$ cat config.mk
export PLATFORM = asap7
export DESIGN_NAME = axis_hdr_strip_flat
export DESIGN_NICKNAME = d
export VERILOG_FILES = /design/src/rtl/axis_pkg.sv /design/src/rtl/axis_if.sv /design/src/rtl/axis_reg_slice.sv /design/src/rtl/axis_hdr_strip.sv /design/src/flat_wrapper.sv
export SDC_FILE = /design/constraint.sdc
export NUM_CORES = 1
export LEC_CHECK = 0
export ABC_AREA = 0
export BUFFER_PORTS_ARGS = -buffer_cell BUFx2_ASAP7_75t_R
export CAP_MARGIN = 40
export CORE_ASPECT_RATIO = 0.6
export CORE_UTILIZATION = 44
export CORNER = TC
export CTS_BUF_LIST = BUFx4_ASAP7_75t_R BUFx8_ASAP7_75t_R
export CTS_CLUSTER_DIAMETER = 20
export DETAILED_ROUTE_END_ITERATION = 10
export GPL_ROUTABILITY_DRIVEN = 0
export PLACE_DENSITY = 0.73
export SYNTH_ARGS = -nofsm -noshare
export SYNTH_HDL_FRONTEND = slang
export SYNTH_SLANG_ARGS = --single-unit
$ cat constraint.sdc
# times in ps, capacitances in fF
create_clock -name clk -period 555 [get_ports clk]
set_input_delay 111 -clock clk [delete_from_list [all_inputs] [get_ports clk]]
set_output_delay 111 -clock clk [all_outputs]
set_load 0.5 [all_outputs]
$ cat src/rtl/axis_pkg.sv
// Shared types and helpers for the AXI-Stream header strip datapath.
package axis_pkg;

  // Widest tkeep the mask helper supports; modules slice down to their own width.
  localparam int unsigned AXIS_KW_MAX = 64;

  typedef enum logic {
    HDR,
    PASS
  } strip_state_t;

  function automatic logic [AXIS_KW_MAX-1:0] keep_lo_mask(input int unsigned n);
    logic [AXIS_KW_MAX-1:0] m;
    for (int unsigned i = 0; i < AXIS_KW_MAX; i++) begin
      m[i] = (i < n);
    end
    return m;
  endfunction

endpackage

$ cat src/rtl/axis_if.sv
// AXI-Stream bundle (tvalid/tready/tdata/tkeep/tlast) with master and slave views.
interface axis_if #(
  parameter int DW = 64,
  parameter int KW = ((DW - 1) >> 3) + 1
);
  logic          tvalid;
  logic          tready;
  logic [DW-1:0] tdata;
  logic [KW-1:0] tkeep;
  logic          tlast;

  modport master (output tvalid, tdata, tkeep, tlast, input tready);
  modport slave  (input tvalid, tdata, tkeep, tlast, output tready);
endinterface

$ cat src/rtl/axis_reg_slice.sv
// Single output register stage for an AXI-Stream beat; full throughput, ready
// looks only at the register occupancy and the downstream ready.
module axis_reg_slice #(
  parameter int AXIS_DW = 64,
  parameter int AXIS_KW = ((AXIS_DW - 1) >> 3) + 1
) (
  input  logic               clk,
  input  logic               rst_n,
  input  logic               in_valid,
  input  logic [AXIS_DW-1:0] in_data,
  input  logic [AXIS_KW-1:0] in_keep,
  input  logic               in_last,
  output logic               in_ready,
  axis_if.master             m_axis
);

  logic               valid_q, valid_d;
  logic [AXIS_DW-1:0] data_q,  data_d;
  logic [AXIS_KW-1:0] keep_q,  keep_d;
  logic               last_q,  last_d;

  assign in_ready = !valid_q || m_axis.tready;

  // NOTE: every always_comb output gets a default first, so no path can infer a latch.
  always_comb begin
    valid_d = valid_q;
    data_d  = data_q;
    keep_d  = keep_q;
    last_d  = last_q;
    if (in_ready) begin
      valid_d = in_valid;
      if (in_valid) begin
        data_d = in_data;
        keep_d = in_keep;
        last_d = in_last;
      end
    end
  end

  // NOTE: the data/keep/last registers are reset as well, because their reset value is visible on the port.
  always_ff @(posedge clk or negedge rst_n) begin
    if (!rst_n) begin
      valid_q <= 1'b0;
      data_q  <= '0;
      keep_q  <= '0;
      last_q  <= 1'b0;
    end else begin
      valid_q <= valid_d;
      data_q  <= data_d;
      keep_q  <= keep_d;
      last_q  <= last_d;
    end
  end

  assign m_axis.tvalid = valid_q;
  assign m_axis.tdata  = data_q;
  assign m_axis.tkeep  = keep_q;
  assign m_axis.tlast  = last_q;

endmodule

$ cat src/rtl/axis_hdr_strip.sv
// Strips a programmable number of leading bytes from each AXI-Stream packet.
// Optional runt reporting (runt_pulse/runt_cnt) is built when AXIS_HDR_STRIP_RUNT_EN is defined.
module axis_hdr_strip
  import axis_pkg::*;
#(
  parameter int AXIS_DW = 64,
  parameter int AXIS_KW = ((AXIS_DW - 1) >> 3) + 1,
  parameter int HLEN_W  = 16
) (
  input  logic              clk,
  input  logic              rst_n,
  input  logic [HLEN_W-1:0] hdr_len,
  axis_if.slave             s_axis,
  axis_if.master            m_axis
`ifdef AXIS_HDR_STRIP_RUNT_EN
  ,
  output logic              runt_pulse,
  output logic [15:0]       runt_cnt
`endif
);

  localparam logic [HLEN_W-1:0] KW_LEN = HLEN_W'(AXIS_KW);

  strip_state_t          state_q, state_d;
  logic                  first_q, first_d;
  logic [HLEN_W-1:0]     rem_q,   rem_d;

  logic                  in_ready;
  logic                  accept;
  logic                  hdr_beat;
  logic                  runt;
  logic                  fwd_valid;
  logic [HLEN_W-1:0]     eff_rem;
  logic [HLEN_W-1:0]     kept_cnt;
  logic [AXIS_KW_MAX-1:0] mask_full;
  logic [AXIS_KW-1:0]    strip_mask;
  logic [AXIS_KW-1:0]    out_keep;
  logic [AXIS_DW-1:0]    out_data;

  assign s_axis.tready = in_ready;
  assign accept        = s_axis.tvalid && in_ready;

  always_comb begin
    eff_rem = first_q ? hdr_len : ((state_q == PASS) ? '0 : rem_q);

    kept_cnt = '0;
    for (int i = 0; i < AXIS_KW; i++) begin
      kept_cnt = kept_cnt + HLEN_W'(s_axis.tkeep[i]);
    end

    // A tlast beat with nothing left after stripping means no earlier beat was forwarded either.
    hdr_beat  = (eff_rem >= KW_LEN);
    runt      = s_axis.tlast && (kept_cnt <= eff_rem);
    fwd_valid = s_axis.tvalid && !hdr_beat && !runt;

    mask_full  = keep_lo_mask(32'(eff_rem));
    strip_mask = mask_full[AXIS_KW-1:0];
    out_keep   = s_axis.tkeep & ~strip_mask;
    for (int b = 0; b < AXIS_KW; b++) begin
      out_data[8*b +: 8] = strip_mask[b] ? 8'h00 : s_axis.tdata[8*b +: 8];
    end
  end

  if (AXIS_KW < AXIS_KW_MAX) begin : g_mask_hi
    logic unused_mask_hi;
    assign unused_mask_hi = ^mask_full[AXIS_KW_MAX-1:AXIS_KW];
  end

  always_comb begin
    state_d = state_q;
    first_d = first_q;
    rem_d   = rem_q;
    if (accept) begin
      first_d = s_axis.tlast;
      if (s_axis.tlast) begin
        state_d = HDR;
        rem_d   = '0;
      end else if (hdr_beat) begin
        state_d = HDR;
        rem_d   = eff_rem - KW_LEN;
      end else begin
        state_d = PASS;
        rem_d   = '0;
      end
    end
  end

  // NOTE: sequential state uses non-blocking assignments so every flop samples pre-edge values.
  always_ff @(posedge clk or negedge rst_n) begin
    if (!rst_n) begin
      state_q <= HDR;
      first_q <= 1'b1;
      rem_q   <= '0;
    end else begin
      state_q <= state_d;
      first_q <= first_d;
      rem_q   <= rem_d;
    end
  end

  axis_reg_slice #(
    .AXIS_DW (AXIS_DW),
    .AXIS_KW (AXIS_KW)
  ) u_out_reg (
    .clk      (clk),
    .rst_n    (rst_n),
    .in_valid (fwd_valid),
    .in_data  (out_data),
    .in_keep  (out_keep),
    .in_last  (s_axis.tlast),
    .in_ready (in_ready),
    .m_axis   (m_axis)
  );

`ifdef AXIS_HDR_STRIP_RUNT_EN
  logic        runt_pulse_q, runt_pulse_d;
  logic [15:0] runt_cnt_q,   runt_cnt_d;

  always_comb begin
    runt_pulse_d = accept && runt;
    runt_cnt_d   = runt_cnt_q;
    if (runt_pulse_d && (runt_cnt_q != 16'hFFFF)) begin
      runt_cnt_d = runt_cnt_q + 16'd1;
    end
  end

  always_ff @(posedge clk or negedge rst_n) begin
    if (!rst_n) begin
      runt_pulse_q <= 1'b0;
      runt_cnt_q   <= '0;
    end else begin
      runt_pulse_q <= runt_pulse_d;
      runt_cnt_q   <= runt_cnt_d;
    end
  end

  assign runt_pulse = runt_pulse_q;
  assign runt_cnt   = runt_cnt_q;
`endif

endmodule

$ cat src/flat_wrapper.sv
// flat-port wrapper written by rule: the top's interface ports become plain ports
module axis_hdr_strip_flat import axis_pkg::*;
#(
  parameter int AXIS_DW = 64,
  parameter int AXIS_KW = ((AXIS_DW - 1) >> 3) + 1,
  parameter int HLEN_W  = 16
)
  (clk, rst_n, hdr_len, s_axis_tvalid, s_axis_tdata, s_axis_tkeep, s_axis_tlast, s_axis_tready, m_axis_tvalid, m_axis_tdata, m_axis_tkeep, m_axis_tlast, m_axis_tready);
  axis_if #(.DW((64)), .KW((8))) s_axis_i ();
  axis_if #(.DW((64)), .KW((8))) m_axis_i ();
  input  logic clk;
  input  logic rst_n;
  input  logic [HLEN_W-1:0] hdr_len;
  input wire logic [$bits(s_axis_i.tvalid)-1:0] s_axis_tvalid;
  input wire logic [$bits(s_axis_i.tdata)-1:0] s_axis_tdata;
  input wire logic [$bits(s_axis_i.tkeep)-1:0] s_axis_tkeep;
  input wire logic [$bits(s_axis_i.tlast)-1:0] s_axis_tlast;
  output wire logic [$bits(s_axis_i.tready)-1:0] s_axis_tready;
  output wire logic [$bits(m_axis_i.tvalid)-1:0] m_axis_tvalid;
  output wire logic [$bits(m_axis_i.tdata)-1:0] m_axis_tdata;
  output wire logic [$bits(m_axis_i.tkeep)-1:0] m_axis_tkeep;
  output wire logic [$bits(m_axis_i.tlast)-1:0] m_axis_tlast;
  input wire logic [$bits(m_axis_i.tready)-1:0] m_axis_tready;
  assign s_axis_i.tvalid = s_axis_tvalid;
  assign s_axis_i.tdata = s_axis_tdata;
  assign s_axis_i.tkeep = s_axis_tkeep;
  assign s_axis_i.tlast = s_axis_tlast;
  assign s_axis_tready = s_axis_i.tready;
  assign m_axis_tvalid = m_axis_i.tvalid;
  assign m_axis_tdata = m_axis_i.tdata;
  assign m_axis_tkeep = m_axis_i.tkeep;
  assign m_axis_tlast = m_axis_i.tlast;
  assign m_axis_i.tready = m_axis_tready;
  axis_hdr_strip #(.AXIS_DW(AXIS_DW), .AXIS_KW(AXIS_KW), .HLEN_W(HLEN_W)) u_core (.clk(clk), .rst_n(rst_n), .hdr_len(hdr_len), .s_axis(s_axis_i), .m_axis(m_axis_i));
endmodule
$ cat asap7_excerpts/config.mk
# Excerpt of asap7/config.mk
# The design's config.mk overrides what is set with ?=.
export DONT_USE_CELLS          = *x1p*_ASAP7* *xp*_ASAP7*
export DONT_USE_CELLS          += SDF* ICG*
export IO_PLACER_H             ?= M4
export IO_PLACER_V             ?= M5
export MIN_ROUTING_LAYER       ?= M2
export MIN_CLK_ROUTING_LAYER   ?= M4
export MAX_ROUTING_LAYER       ?= M7
$ cat asap7_excerpts/tech.lef
# Excerpt of asap7/lef/asap7_tech_1x_201209.lef
LAYER M2
  TYPE ROUTING ;
  DIRECTION HORIZONTAL ;
  WIDTH 0.018 ;
  PITCH 0.045 0.036 ;
END M2
LAYER M3
  TYPE ROUTING ;
  DIRECTION VERTICAL ;
  PITCH 0.036 ;
  WIDTH 0.018 ;
END M3
LAYER M4
  TYPE ROUTING ;
  DIRECTION HORIZONTAL ;
  PITCH 0.048 ;
  WIDTH 0.024 ;
END M4
LAYER M5
  TYPE ROUTING ;
  DIRECTION VERTICAL ;
  PITCH 0.048 ;
  WIDTH 0.024 ;
END M5
LAYER M6
  TYPE ROUTING ;
  DIRECTION HORIZONTAL ;
  PITCH 0.064 ;
  WIDTH 0.032 ;
END M6
LAYER M7
  TYPE ROUTING ;
  DIRECTION VERTICAL ;
  PITCH 0.064 ;
  WIDTH 0.032 ;
  TYPE ROUTING ;
  DIRECTION VERTICAL ;
END M7
# Excerpt of asap7/lef/asap7sc7p5t_28_R_1x_220121a.lef
SITE asap7sc7p5t
  CLASS CORE ;
  SIZE 0.054 BY 0.270 ;
END asap7sc7p5t
$ cat asap7_excerpts/setRC.tcl
# Excerpt of asap7/setRC.tcl
# Resistance in kohm and capacitance in fF, per um of wire. Final timing uses extracted values instead.
set_layer_rc -layer M2 -resistance 4.62311E-02 -capacitance 1.84542E-01
set_layer_rc -layer M3 -resistance 3.63251E-02 -capacitance 1.53955E-01
set_layer_rc -layer M4 -resistance 2.03083E-02 -capacitance 1.89434E-01
set_layer_rc -layer M5 -resistance 1.93005E-02 -capacitance 1.71593E-01
set_layer_rc -layer M6 -resistance 1.18619E-02 -capacitance 1.76146E-01
set_layer_rc -layer M7 -resistance 1.25311E-02 -capacitance 1.47030E-01
set_wire_rc -signal -resistance 3.23151E-02 -capacitance 1.73323E-01
set_wire_rc -clock -resistance 5.13971E-02 -capacitance 1.44549E-01
$ cat asap7_excerpts/cells.lib
/* An excerpt, not the whole library; the values are those that the flow read. Cells: for some kinds
   of gate, the type with the most instances after synthesis (run 1). It also covers part of the
   worst setup path after synthesis (run 1). Some of that path's arcs have their delay table, with
   only the index points near the path's slews and loads. Where several tables fit an arc's edges,
   the slowest sets its delay; tables that set no delay on this path are left out. The other tables
   are samples, cut to their first index points. Units and nominal conditions, the same in each
   file, are given once. Everything else is left out. */
/* asap7/lib/NLDM/asap7sc7p5t_AO_RVT_TT_nldm_211120.lib.gz */
library (asap7sc7p5t_AO_RVT_TT_nldm_211120) {
  delay_model : table_lookup;
  capacitive_load_unit (1,ff);
  leakage_power_unit : "1pW";
  time_unit : "1ps";
  voltage_unit : "1V";
  nom_temperature : 25;
  nom_voltage : 0.7;
  operating_conditions (PVT_0P7V_25C) {
    process : 1;
    temperature : 25;
    voltage : 0.7;
  }
  lu_table_template (delay_template_7x7_x1) {
    variable_1 : input_net_transition;
    variable_2 : total_output_net_capacitance;
  }
  power_lut_template (power_template_7x7_x1) {
    variable_1 : input_transition_time;
    variable_2 : total_output_net_capacitance;
  }
  cell (AO21x1_ASAP7_75t_R) {
    area : 0.08748;
    pin (Y) {
      direction : output;
      function : "(A1 * A2) + (B)";
      max_capacitance : 46.08;
      timing () {
        related_pin : "A2";
        timing_sense : positive_unate;
        timing_type : combinational;
        cell_fall (delay_template_7x7_x1) {
          index_1 ("5, 10, 20");
          index_2 ("0.72, 1.44, 2.88");
          values ( \
            "18.8993, 21.9158, 27.1458", \
            "20.3209, 23.341, 28.467", \
            "23.3386, 26.3504, 31.5679" \
          );
        }
      }
    }
    pin (A1) {
      direction : input;
      capacitance : 0.556025;
    }
    pin (A2) {
      direction : input;
      capacitance : 0.57002;
    }
    pin (B) {
      direction : input;
      capacitance : 0.570737;
    }
  }
  cell (AO221x1_ASAP7_75t_R) {
    area : 0.1458;
    leakage_power () {
      value : 116.07;
    }
    pin (Y) {
      direction : output;
      function : "(A1 * A2) + (B1 * B2) + (C)";
      max_capacitance : 46.08;
      internal_power () {
        related_pin : "C";
        when : "(!A1 * !A2 * !B1 * !B2)";
        rise_power (power_template_7x7_x1) {
          index_1 ("5, 10");
          index_2 ("0.72, 1.44, 2.88");
          values ( \
            "0.0990244, 0.103006, 0.106744", \
            "0.0966452, 0.100456, 0.104457" \
          );
        }
      }
    }
    pin (A1) {
      direction : input;
      capacitance : 0.47191;
    }
    pin (A2) {
      direction : input;
      capacitance : 0.437606;
    }
    pin (B1) {
      direction : input;
      capacitance : 0.517836;
    }
    pin (B2) {
      direction : input;
      capacitance : 0.484954;
    }
    pin (C) {
      direction : input;
      capacitance : 0.481658;
    }
  }
}
/* asap7/lib/NLDM/asap7sc7p5t_INVBUF_RVT_TT_nldm_220122.lib.gz */
library (asap7sc7p5t_INVBUF_RVT_TT_nldm_211120) {
  lu_table_template (delay_template_7x7_x1) {
    variable_1 : input_net_transition;
    variable_2 : total_output_net_capacitance;
  }
  cell (BUFx2_ASAP7_75t_R) {
    area : 0.0729;
    leakage_power () {
      value : 136.426;
    }
    pin (Y) {
      direction : output;
      function : "A";
      max_capacitance : 92.16;
    }
    pin (A) {
      direction : input;
      capacitance : 0.534279;
    }
  }
  cell (BUFx3_ASAP7_75t_R) {
    area : 0.08748;
    pin (Y) {
      direction : output;
      function : "A";
      max_capacitance : 92.16;
      timing () {
        related_pin : "A";
        timing_sense : positive_unate;
        timing_type : combinational;
        cell_fall (delay_template_7x7_x1) {
          index_1 ("10, 20");
          index_2 ("1.44, 2.88, 5.76");
          values ( \
            "18.3329, 20.5664, 24.3236", \
            "22.0225, 24.2364, 27.9728" \
          );
        }
      }
    }
    pin (A) {
      direction : input;
      capacitance : 0.62959;
    }
  }
  cell (INVx1_ASAP7_75t_R) {
    area : 0.04374;
    leakage_power () {
      value : 51.1588;
    }
    pin (Y) {
      direction : output;
      function : "!A";
      max_capacitance : 46.08;
      timing () {
        related_pin : "A";
        timing_sense : negative_unate;
        timing_type : combinational;
        cell_rise (delay_template_7x7_x1) {
          index_1 ("20, 40, 80");
          index_2 ("1.44, 2.88");
          values ( \
            "15.2686, 21.1646", \
            "20.6986, 28.2361", \
            "28.1233, 38.7407" \
          );
        }
      }
    }
    pin (A) {
      direction : input;
      capacitance : 0.619928;
    }
  }
}
/* asap7/lib/NLDM/asap7sc7p5t_OA_RVT_TT_nldm_211120.lib.gz */
library (asap7sc7p5t_OA_RVT_TT_nldm_211120) {
  cell (OA21x2_ASAP7_75t_R) {
    area : 0.10206;
    leakage_power () {
      value : 177.822;
    }
    pin (Y) {
      direction : output;
      function : "(A1 * B) + (A2 * B)";
      max_capacitance : 92.16;
    }
    pin (A1) {
      direction : input;
      capacitance : 0.554684;
    }
    pin (A2) {
      direction : input;
      capacitance : 0.584891;
    }
    pin (B) {
      direction : input;
      capacitance : 0.572654;
    }
  }
}
/* asap7/lib/NLDM/asap7sc7p5t_SEQ_RVT_TT_nldm_220123.lib */
library (asap7sc7p5t_SEQ_RVT_TT_nldm_220123) {
  power_lut_template (passive_power_template_7x1) {
    variable_1 : input_transition_time;
  }
  cell (DFFASRHQNx1_ASAP7_75t_R) {
    area : 0.37908;
    leakage_power () {
      value : 288.555;
    }
    pin (QN) {
      direction : output;
      function : "IQN";
      max_capacitance : 46.08;
    }
    pin (CLK) {
      direction : input;
      capacitance : 0.462899;
      internal_power () {
        when : "(!D * !RESETN * !SETN * !QN)";
        rise_power (passive_power_template_7x1) {
          index_1 ("5, 10");
          values ( \
            "0.267014, 0.264108" \
          );
        }
      }
    }
    pin (D) {
      direction : input;
      capacitance : 0.561679;
    }
    pin (RESETN) {
      direction : input;
      capacitance : 0.73979;
    }
    pin (SETN) {
      direction : input;
      capacitance : 1.07945;
    }
    ff (IQN,IQNN) {
      clear : "!SETN";
      clocked_on : "CLK";
      next_state : "!D";
      preset : "!RESETN";
    }
  }
}
/* asap7/lib/NLDM/asap7sc7p5t_SIMPLE_RVT_TT_nldm_211120.lib.gz */
library (asap7sc7p5t_SIMPLE_RVT_TT_nldm_211120) {
  lu_table_template (delay_template_7x7_x1) {
    variable_1 : input_net_transition;
    variable_2 : total_output_net_capacitance;
  }
  cell (FAx1_ASAP7_75t_R) {
    area : 0.20412;
    pin (CON) {
      direction : output;
      function : "(!A * !B) + (!A * !CI) + (!B * !CI)";
      max_capacitance : 46.08;
    }
    pin (SN) {
      direction : output;
      function : "(A * B * !CI) + (A * !B * CI) + (!A * B * CI) + (!A * !B * !CI)";
      max_capacitance : 46.08;
      timing () {
        related_pin : "CI";
        timing_sense : positive_unate;
        timing_type : combinational;
        when : "(A * !B)";
        cell_rise (delay_template_7x7_x1) {
          index_1 ("20, 40, 80");
          index_2 ("0.72, 1.44, 2.88");
          values ( \
            "38.7299, 51.8091, 77.2825", \
            "44.0567, 57.8318, 83.7153", \
            "52.5308, 67.8266, 96.0809" \
          );
        }
      }
    }
    pin (A) {
      direction : input;
      capacitance : 1.82696;
    }
    pin (B) {
      direction : input;
      capacitance : 1.99671;
    }
    pin (CI) {
      direction : input;
      capacitance : 1.49446;
    }
  }
  cell (XOR2x2_ASAP7_75t_R) {
    area : 0.16038;
    pin (Y) {
      direction : output;
      function : "(A * !B) + (!A * B)";
      max_capacitance : 92.16;
      timing () {
        related_pin : "B";
        timing_sense : negative_unate;
        timing_type : combinational;
        when : "A";
        cell_rise (delay_template_7x7_x1) {
          index_1 ("5, 10");
          index_2 ("1.44, 2.88");
          values ( \
            "32.5345, 36.3248", \
            "34.2749, 38.0655" \
          );
        }
      }
    }
    pin (A) {
      direction : input;
      capacitance : 0.920837;
    }
    pin (B) {
      direction : input;
      capacitance : 0.972031;
    }
  }
}
After elaboration in Yosys (flattened, before gate mapping)

Cells that the tools add are included.

Memory bits (read-only): 0
RAM bits: 0
Bits in latches: 0
Memories kept: 0
Bits in registers: 92
Input port bits: 93

$add $sub $neg: 8
$mul: 0
Reductions and logical operators: 9
Equal/unequal tests: 0
Mux-type cells: 14
Div/mod/pow operators: 0
Bitwise logic cells: 2
Order comparisons: 10
Shift-type cells: 0

Operators by type and width:

| cell                  | count |
|---|---|
| $add 16x1->16         | 6 |
| $lt 3x16->1 const A   | 4 |
| $mux 16               | 4 |
| $mux 8                | 8 |
| $lt 1x16->1 const A   | 2 |
| $lt 2x16->1 const A   | 2 |
| $ge 16x4->1 const B   | 1 |
| $le 16x16->1          | 1 |
| $sub 16x4->16 const B | 1 |
| $and 8x8->8           | 1 |
| $not 8->8             | 1 |
| $logic_and 1x1->1     | 4 |
| $logic_not 1->1       | 3 |
| $add 1x1->2           | 1 |
| $mux 1                | 2 |
| $reduce_and 2->1      | 1 |
| $logic_or 1x1->1      | 1 |

Depth between registers and ports, before layout

Gate-level depths: netlist (run 1).

Depth in word-level cells: 12
Depth in mapped cells: 15
Depth with buffers taken out: 12

Cells and area by module

Synthesis (run 1) repeated with hierarchy kept, for this count alone.

Cell total of the unflattened synthesis: 585
Area total of the unflattened synthesis: 80.336 um^2

Modules (own cells, without submodules):

| module         | area each (um^2) | cells an instance | instances |
|---|---|---|---|
| axis_reg_slice | 50.534           | 331               | 1 |
| axis_hdr_strip | 29.802           | 254               | 1 |

Worst setup path after synthesis (run 1)

No wires, ideal clock.

Path type: in2reg
Start point: in s_axis_tkeep[0]
End point: reg u_core.u_out_reg.data_q[24] (netlist: u_core.u_out_reg.m_axis.tdata[24])
Library setup time: 26.8 ps
Stages on the path: 15
Buffers on the path: 3
Arrival time: 553.2 ps
Path slack: -25.1 ps
Path through: XOR2x2 -> FAx1 -> FAx1 -> INVx1 -> FAx1 -> INVx1 -> AO221x1 -> OA211x2 -> AO21x1 -> AO221x1 -> BUFx3 -> AO21x1 -> BUFx6f -> BUFx12f -> AOI21x1

Cells in the longest elaborated chain, start to end: 12

Ends and longest elaborated chain:

| item                              | RTL line             | text |
|---|---|---|
| start: declaration                | flat_wrapper.sv:16   | `input wire logic [$bits(s_axis_i.tkeep)-1:0] s_axis_tkeep;` |
| $add 1x1->2                       | axis_hdr_strip.sv:48 | `kept_cnt = kept_cnt + HLEN_W'(s_axis.tkeep[i]);` |
| $add 16x1->16 (6 in series)       | axis_hdr_strip.sv:48 |  |
| $le 16x16->1                      | axis_hdr_strip.sv:53 | `runt = s_axis.tlast && (kept_cnt <= eff_rem);` |
| $logic_and 1x1->1                 | axis_hdr_strip.sv:53 |  |
| $logic_not 1->1                   | axis_hdr_strip.sv:54 | `fwd_valid = s_axis.tvalid && !hdr_beat && !runt;` |
| $logic_and 1x1->1                 | axis_hdr_strip.sv:54 |  |
| $reduce_and 2->1 (no source line) | --                   |  |
| end signal: assignment            | axis_reg_slice.sv:49 | `data_q <= data_d;` |
| end: declaration                  | axis_reg_slice.sv:18 | `logic [AXIS_DW-1:0] data_q, data_d;` |

Every way passes these cells.
A chain may end at the register's enable or synchronous reset.

Final worst setup path (run 1)

Start point: in s_axis_tkeep[0]
End point: reg u_core.u_out_reg.data_q[30] (netlist: u_core.u_out_reg.m_axis.tdata[30])

The elaborated chain is that of the path after synthesis.

The excerpt's cells in the synthesized netlist (run 1)

Instances and area:

| cell                          | count | total area (um^2) |
|---|---|---|
| INVx1                         | 97    | 4.243 |
| DFFASRHQNx1                   | 92    | 34.875 |
| OA21x2                        | 49    | 5.001 |
| AO221x1                       | 47    | 6.853 |
| BUFx2                         | 32    | 2.333 |
| AO21x1                        | 13    | 1.137 |
| BUFx3                         | 7     | 0.612 |
| FAx1                          | 3     | 0.612 |
| XOR2x2                        | 3     | 0.481 |
| types not in the excerpt (26) | 158   | 19.041 |
| all cells                     | 501   | 75.189 |

Cell delays on the worst setup path before layout (run 1)

No wires, ideal clock.

Path type: in2reg
Arrival at the input port: 111.0 ps

Arcs:

| cell    | arc       | edge in and out | slew at the input (ps) | output load (fF) | arc delay (ps) | output arrival (ps) |
|---|---|---|---|---|---|---|
| XOR2x2  | B -> Y    | fall -> rise    | 0.0                    | 1.49             | 30.9           | 141.9 |
| FAx1    | CI -> SN  | rise -> fall    | 12.9                   | 1.49             | 53.7           | 195.6 |
| FAx1    | CI -> CON | fall -> rise    | 38.6                   | 1.98             | 39.4           | 235.1 |
| FAx1    | CON -> SN | rise -> fall    | 57.7                   | 0.62             | 19.9           | 255.0 |
| INVx1   | A -> Y    | fall -> rise    | 31.5                   | 1.49             | 18.6           | 273.6 |
| FAx1    | CI -> SN  | rise -> rise    | 21.5                   | 0.62             | 37.3           | 310.9 |
| INVx1   | A -> Y    | rise -> fall    | 33.6                   | 0.48             | 10.9           | 321.8 |
| AO221x1 | C -> Y    | fall -> fall    | 11.5                   | 2.00             | 36.9           | 358.7 |
| OA211x2 | A2 -> Y   | fall -> fall    | 20.7                   | 0.57             | 33.6           | 392.3 |
| AO21x1  | A2 -> Y   | fall -> fall    | 12.6                   | 1.35             | 23.7           | 416.1 |
| AO221x1 | C -> Y    | fall -> fall    | 14.2                   | 0.63             | 31.2           | 447.2 |
| BUFx3   | A -> Y    | fall -> fall    | 11.6                   | 5.11             | 24.1           | 471.3 |
| AO21x1  | A1 -> Y   | fall -> fall    | 16.1                   | 1.20             | 25.2           | 496.5 |
| BUFx6f  | A -> Y    | fall -> fall    | 13.3                   | 9.24             | 23.4           | 519.9 |
| BUFx12f | A -> Y    | fall -> fall    | 15.2                   | 10.70            | 22.0           | 541.8 |
| AOI21x1 | A2 -> Y   | fall -> rise    | 11.8                   | 0.56             | 11.4           | 553.2 |

Arrival time: 553.2 ps
Data required time: 528.2 ps
Path slack: -25.1 ps

==> flow_metrics.py, run 1 <==
metrics = {
    "die": {
        "dieArea_sq_um": 229,
        "coreArea_sq_um": 168,
        "die_h_um": 12.1,
        "pin_count": 168,
        "rows": 37,
        "fp.dieW_um": 18.9,
        "start_util_pct": 44.7,
    },
    "cts": {
        "insertion_delay_ps": 67,
        "numCtsBuffers": 9,
        "path_clk_slew_ps": 28,
        "cts_tree": "built",
        "clock_sinks": 92,
        "clock-root-buffer": "BUFx4",
        "clock_path_buffers": 2,
        "ctsHoldBuffers": 0,
        "h-tree-depth": 3,
    },
    "place": {
        "io_buffers": 167,
        "place_hpwl_mm": 1.37,
        "dp_cells": 804,
        "place_area_sq_um": 91.3,
    },
    "synth": {
        "synth_top_cell_by_area": "DFFASRHQNx1",
        "syn_area_sq_um": 75.2,
        "synth_compound_area_share_pct": 32.6,
        "ys_ff_latch": 92,
        "synth-simple-area-share_pct": 6.34,
        "syn_inst": 501,
        "syn_avg_cell_area_sq_um": 0.150,
        "synthFlopType": "DFFASRHQNx1",
        "synth_xor_area_share_pct": 2.56,
        "yosys_warnings": 1,
        "synth_area_leaders": "DFFASRHQNx1, AO221x1, OA21x2",
        "synthAdderAreaFrac_pct": 1.34,
        "yosysUniqueCellTypes": 35,
        "synthArstFlopShare_pct": 100,
        "yosysTopAreaCellShare_pct": 46.4,
        "synth_comb_area_leader": "compound AO/OA/AOI/OAI gates",
        "ys_seq_area_share_pct": 46.4,
    },
    "global_routing": {
        "overflow": 0,
        "grt_pass1_wl_mm": 2.86,
        "grt_max_degree": 61,
        "grt_util_all_layers_pct": 9.74,
        "grt_pass1_vias": 5502,
    },
    "final_layout": {
        "area_growth_pct": 25.3,
        "drive_gt1_share_pct": 43.4,
        "fin_cells": 825,
        "fin_nets": 842,
        "fin_area_sq_um": 94.2,
        "n_antenna_cell": 0,
    },
    "detailed_routing": {
        "routed_wl_mm": 1.85,
        "drtIter0Drc": 233,
        "vias_per_cell": 7.38,
        "antenna_left": 0,
        "avgRoutedWirePerCell_um": 2.24,
        "dr_wl_m4_um": 254,
        "vias": 6086,
        "drtPass1Iterations": 4,
        "drc": 0,
        "wl_m2_um": 720,
        "wl_m3_um": 780,
        "top_layer_used": "M6",
    },
    "sta": {
        "fin_setup_tns_ps": 0,
        "clock.fmax_ghz": 1.83,
        "skew_ps": 4.67,
        "tightest_slew_ps": 149,
        "holdWs_ps": 42.1,
        "max-slew-margin-rel_pct": 53.3,
        "final.period_utilization_pct": 98.7,
        "slew_violations": 0,
        "hold_violations": 0,
        "rsz0062_at_grt": "yes",
        "final-setup-viol-count": 0,
        "period_needed_ps": 548,
    },
    "status": {
        "status": "completed",
    },
    "pwr": {
        "clkPwrFrac_pct": 16.9,
        "pwr-share-seq_pct": 42.5,
        "combinationalPowerShare_pct": 40.6,
        "switching_share_pct": 33.0,
        "peakVddDrop_mv": 1.97,
        "internal_power_mw": 0.432,
        "pwr_density_cell_nw_per_um2": 6840,
        "p_switching_mw": 0.213,
        "p_leak_nw": 65.8,
    },
    "critical_path": {
        "crit_required_ps": 602,
        "crit_type": "in -> reg",
        "crit_path_max_fanout": 8,
        "cp_data_arrival_time_ps": 594,
        "cp-start-kind": "input port",
        "end_kind": "flop",
    },
    "worst_hold_path": {
        "holdCritPathClass": "in -> async",
    },
    "job": {
        "cap_viol_max_count": 0,
    },
}
==> Yosys cell counts (3+ instances only) <==
| cell | n |
|---|---|
| AND2x2 | 14 |
| AO22x1 | 16 |
| AO21x1 | 13 |
| AND3x1 | 4 |
| MAJx2 | 3 |
| OR3x1 | 7 |
| BUFx2 | 32 |
| OR2x2 | 8 |
| OA21x2 | 49 |
| XOR2x2 | 3 |
| NOR2x1 | 3 |
| AO21x2 | 10 |
| OAI22x1 | 7 |
| BUFx3 | 7 |
| XNOR2x2 | 9 |
| NAND2x1 | 11 |
| FAx1 | 3 |
| INVx1 | 97 |
| DFFASRHQNx1 | 92 |
| AOI21x1 | 9 |
| AOI221x1 | 10 |
| AO32x1 | 10 |
| AO221x1 | 47 |
| OA211x2 | 21 |
==> final timing paths <==
path,end,start,slack (ps),depth (start not counted)
worst max-delay path,u_core.u_out_reg.m_axis.tdata[30]$_DFFE_PN0P_,s_axis_tkeep[0],7,14
worst min-delay path,u_core.u_out_reg.m_axis.tdata[39]$_DFFE_PN0P_,rst_n,42,1
worst max register to register,u_core.rem_q[9]$_DFFE_PN0P_,u_core.first_q$_DFFE_PN1P_,100,7
worst min register to register,u_core.rem_q[10]$_DFFE_PN0P_,u_core.rem_q[10]$_DFFE_PN0P_,56,1
max in group asynchronous,u_core.u_out_reg.m_axis.tdata[51]$_DFFE_PN0P_,rst_n,404,2
min in group clk,u_core.rem_q[10]$_DFFE_PN0P_,u_core.rem_q[10]$_DFFE_PN0P_,56,1
==> area by class of cell <==
class / count / area, sq um
clock inverters: 5 / 0.642
flip-flops and latches: 92 / 34.9
repair buffers: 186 / 14.9
well taps: 74 / 2.16
inverters: 98 / 4.30
multi-input cells: 267 / 32.2
fillers: 938 / 74.1
tie cells: 92 / 4.02
clock buffers: 11 / 1.12
==> flip-flops by register name, indices dropped and copies added (netlist names) <==
signal / flops
u_core.u_out_reg.m_axis.tkeep: 8
u_core.u_out_reg.m_axis.tdata: 64
u_core.u_out_reg.m_axis.tlast: 1
u_core.state_q: 1
u_core.first_q: 1
u_core.u_out_reg.m_axis.tvalid: 1
u_core.rem_q: 16
==> what timing repair did <==
action / CTS / global route
endpoints found under the hold margin: 0 / 0
resized for setup: 0 / 18
setup endpoints to repair: 0 / 52
setup buffers: 0 / 2
==> stage by stage <==
step	setup WS, ps	utilization (%)	total power, mW
6_report	7.10	56.0	0.645
5_1_grt	-8.14	56.0	0.672
3_3_place_gp	-50.1	54.2	0.533
4_1_cts	7.56	55.3	0.643
3_5_place_dp	-61.2	54.2	0.537
2_1_floorplan	-25.1	-	0.439
==> power by group through the flow <==
stage / Sequential (mW) / Clock [mW] / Combinational (mW)
floorplan: 0.275 / 0 / 0.164
global placement: 0.279 / 0 / 0.254
detailed placement: 0.279 / 0 / 0.257
CTS: 0.274 / 0.110 / 0.258
global route: 0.277 / 0.117 / 0.278
finish: 0.274 / 0.109 / 0.262
==> cell usage in the layout, fill, tap and decap left out, types with 4 or more instances in the layout <==
cell type / synthesis / final
AND2x2: 14 / 14
AND3x1: 4 / 4
AO21x1: 13 / 12
AO21x2: 10 / 11
AO221x1: 47 / 46
AO22x1: 16 / 16
AO32x1: 10 / 10
AOI21x1: 9 / 9
AOI221x1: 10 / 10
BUFx2: 32 / 164
BUFx3: 7 / 12
BUFx4: 0 / 11
BUFx6f: 2 / 7
DFFASRHQNx1: 92 / 92
INVx1: 97 / 97
NAND2x1: 11 / 11
OA211x2: 21 / 21
OA21x2: 49 / 49
OAI22x1: 7 / 7
OR2x2: 8 / 8
OR3x1: 7 / 7
TIEHIx1: 1 / 92
XNOR2x2: 9 / 9
==> cells by family (layout without fill, tap and decap cells) <==
group / Yosys count / count (layout)
AO/OA/AOI/OAI: 197 / 197
XOR/XNOR: 12 / 12
adder cells (fa/ha/maj): 6 / 6
buffers and inverters: 141 / 300
flip-flops: 92 / 92
other: 1 / 92
AND/OR/NAND/NOR: 52 / 52
==> metal layers <==
layer  vias to the layer above  global-route usage, %
M1                        2153                      -
M2                        3318                   24.5
M3                         511                   16.5
M4                         101                   4.46
M5                           3                   2.98
M6                           0                      0
M7                           -                      0
==> worst max-delay path: stages <==
cell     delay, ps
BUFx6f          14
XOR2x2          34
FAx1            62
FAx1            65
INVx1           21
FAx1            44
INVx1           14
AO221x1         39
OA211x2         35
AO21x1          25
AO221x2         48
AO21x2          38
BUFx6f          26
AOI21x1         14
(Power assumes the default switching activity.)
==> inputs of run 2 (changes only) <==
==> constraint.sdc (replaced) <==
# times in ps, capacitances in fF
create_clock -name clk -period 555 [get_ports clk]
set_input_delay 55.5 -clock clk [delete_from_list [all_inputs] [get_ports clk]]
set_output_delay 55.5 -clock clk [all_outputs]
set_load 0.5 [all_outputs]
==> flow_metrics.py, run 2 (synthesized netlist as in run 1, its figures left out) <==
metrics = {
    "final_layout": {
        "drive_gt1_share_pct": 42.7,
        "final_common_cell": "BUFx2",
        "largest_reg_flops": 64,
        "mostFrequentLayoutCells": "BUFx2, INVx1, DFFASRHQNx1, TIEHIx1, OA21x2",
        "area_growth_pct": 23.8,
        "fin_cells": 819,
        "n_antenna_cell": 0,
        "fin_nets": 837,
    },
    "die": {
        "die_h_um": 12.1,
        "pin_count": 168,
        "start_util_pct": 44.7,
        "coreArea_sq_um": 168,
        "dieArea_sq_um": 229,
        "rows": 37,
        "fp.dieW_um": 18.9,
    },
    "global_routing": {
        "grt_max_degree": 59,
        "overflow": 0,
        "grt_pass1_wl_mm": 2.84,
        "grt_pass1_vias": 5560,
        "grt_util_all_layers_pct": 9.56,
    },
    "detailed_routing": {
        "vias_per_cell": 7.28,
        "drtIter0Drc": 191,
        "drtPass1Iterations": 4,
        "antenna_left": 0,
        "routed_wl_mm": 1.79,
        "drc": 0,
        "avgRoutedWirePerCell_um": 2.19,
        "vias": 5966,
    },
    "critical_path": {
        "r2r_cells": 8,
        "cp-start-kind": "input port",
        "crit_path_max_fanout": 54,
        "crit_type": "in -> reg",
        "crit_required_ps": 603,
        "cp_data_arrival_time_ps": 545,
        "end_kind": "flop",
    },
    "pwr": {
        "peakVddDrop_mv": 2.01,
        "p_switching_mw": 0.207,
        "p_leak_nw": 63.7,
        "clkPwrFrac_pct": 16.3,
        "pwr_density_cell_nw_per_um2": 6820,
        "switching_share_pct": 32.6,
        "internal_power_mw": 0.428,
        "pwr-share-seq_pct": 43.1,
        "combinationalPowerShare_pct": 40.5,
        "p_total_mw": 0.635,
    },
    "job": {
        "cap_viol_max_count": 0,
    },
    "sta": {
        "rsz0062_at_grt": "no",
        "slew_violations": 0,
        "final.period_utilization_pct": 89.7,
        "tightest_slew_ps": 132,
        "skew_ps": 3.96,
        "hold_violations": 0,
        "final-setup-viol-count": 0,
        "period_needed_ps": 498,
        "fin_setup_tns_ps": 0,
        "clock.fmax_ghz": 2.01,
        "max-slew-margin-rel_pct": 58.9,
    },
    "place": {
        "io_buffers": 167,
        "place_hpwl_mm": 1.32,
        "dp_cells": 802,
    },
    "cts": {
        "numCtsBuffers": 9,
        "clock_path_buffers": 2,
        "insertion_delay_ps": 65,
        "h-tree-depth": 3,
        "clock_sinks": 92,
        "path_clk_slew_ps": 27,
        "clock-root-buffer": "BUFx4",
        "cts_tree": "built",
    },
    "status": {
        "status": "completed",
    },
    "worst_hold_path": {
        "holdCritPathClass": "in -> async",
    },
}
## run 2: routing by layer
layer	vias up	wire length (um)	track usage, %
M5	0	93	3.18
M4	110	257	4.15
M6	0	0	0
M2	3188	663	22.7
M7	-	0	0
M3	526	776	17.3
M1	2142	-	-
## run 2: critical path: stages
cell     delay [ps]
BUFx2            18
XOR2x2           36
FAx1             55
FAx1             65
INVx1            19
FAx1             42
INVx1            12
AO221x1          27
AND2x2           25
MAJx2            25
AO221x1          34
BUFx6f           34
AO221x1          50
OA21x2           22
## run 2: what timing repair did
item / CTS / global route
resized for setup: 0 / 0
hold endpoints to repair: 0 / 17
setup buffers: 0 / 0
hold buffers: 0 / 1
## run 2: layout make-up
| class | count | area, sq um |
|---|---|---|
| fillers | 862 | 75.3 |
| flip-flops and latches | 92 | 34.9 |
| multi-input cells | 267 | 32.2 |
| repair buffers | 181 | 14.0 |
| inverters | 98 | 4.30 |
| tie cells | 92 | 4.02 |
| well taps | 74 | 2.16 |
| clock buffers | 11 | 1.12 |
| clock inverters | 4 | 0.321 |
## run 2: path summary, 6_finish.rpt
check | from | to | slack [ps]
max | s_axis_tkeep[0] | u_core.u_out_reg.m_axis.tdata[2]$_DFFE_PN0P_ | 57
min | rst_n | u_core.u_out_reg.m_axis.tdata[52]$_DFFE_PN0P_ | 2
max reg2reg | u_core.first_q$_DFFE_PN1P_ | u_core.u_out_reg.m_axis.tdata[57]$_DFFE_PN0P_ | 95
min reg2reg | u_core.rem_q[10]$_DFFE_PN0P_ | u_core.rem_q[10]$_DFFE_PN0P_ | 56
max in group asynchronous | rst_n | u_core.rem_q[7]$_DFFE_PN0P_ | 405
min in group clk | s_axis_tdata[31] | u_core.u_out_reg.m_axis.tdata[31]$_DFFE_PN0P_ | 10
## run 2: power groups by stage
stage | combinational [mW] | clock [mW] | sequential, mW
after global placement | 0.254 | 0 | 0.279
final | 0.257 | 0.104 | 0.274
after global routing | 0.272 | 0.111 | 0.277
after CTS | 0.257 | 0.105 | 0.274
after floorplan | 0.164 | 0 | 0.275
after detailed placement | 0.256 | 0 | 0.279
## run 2: stage by stage
stage / cell area [sq um] / utilization [%] / setup WS [ps] / hold slack (ps)
finish: 93.0 / 55.3 / 57.4 / 1.55
global route: 93.0 / 55.3 / 53.4 / 0.100
CTS: 92.5 / 55.0 / 72.7 / 7.46
detailed placement: 91.1 / 54.1 / 5.17 / 57.3
global placement: 91.1 / 54.1 / 7.63 / 56.9
floorplan: 79.2 / - / 30.4 / 28.8
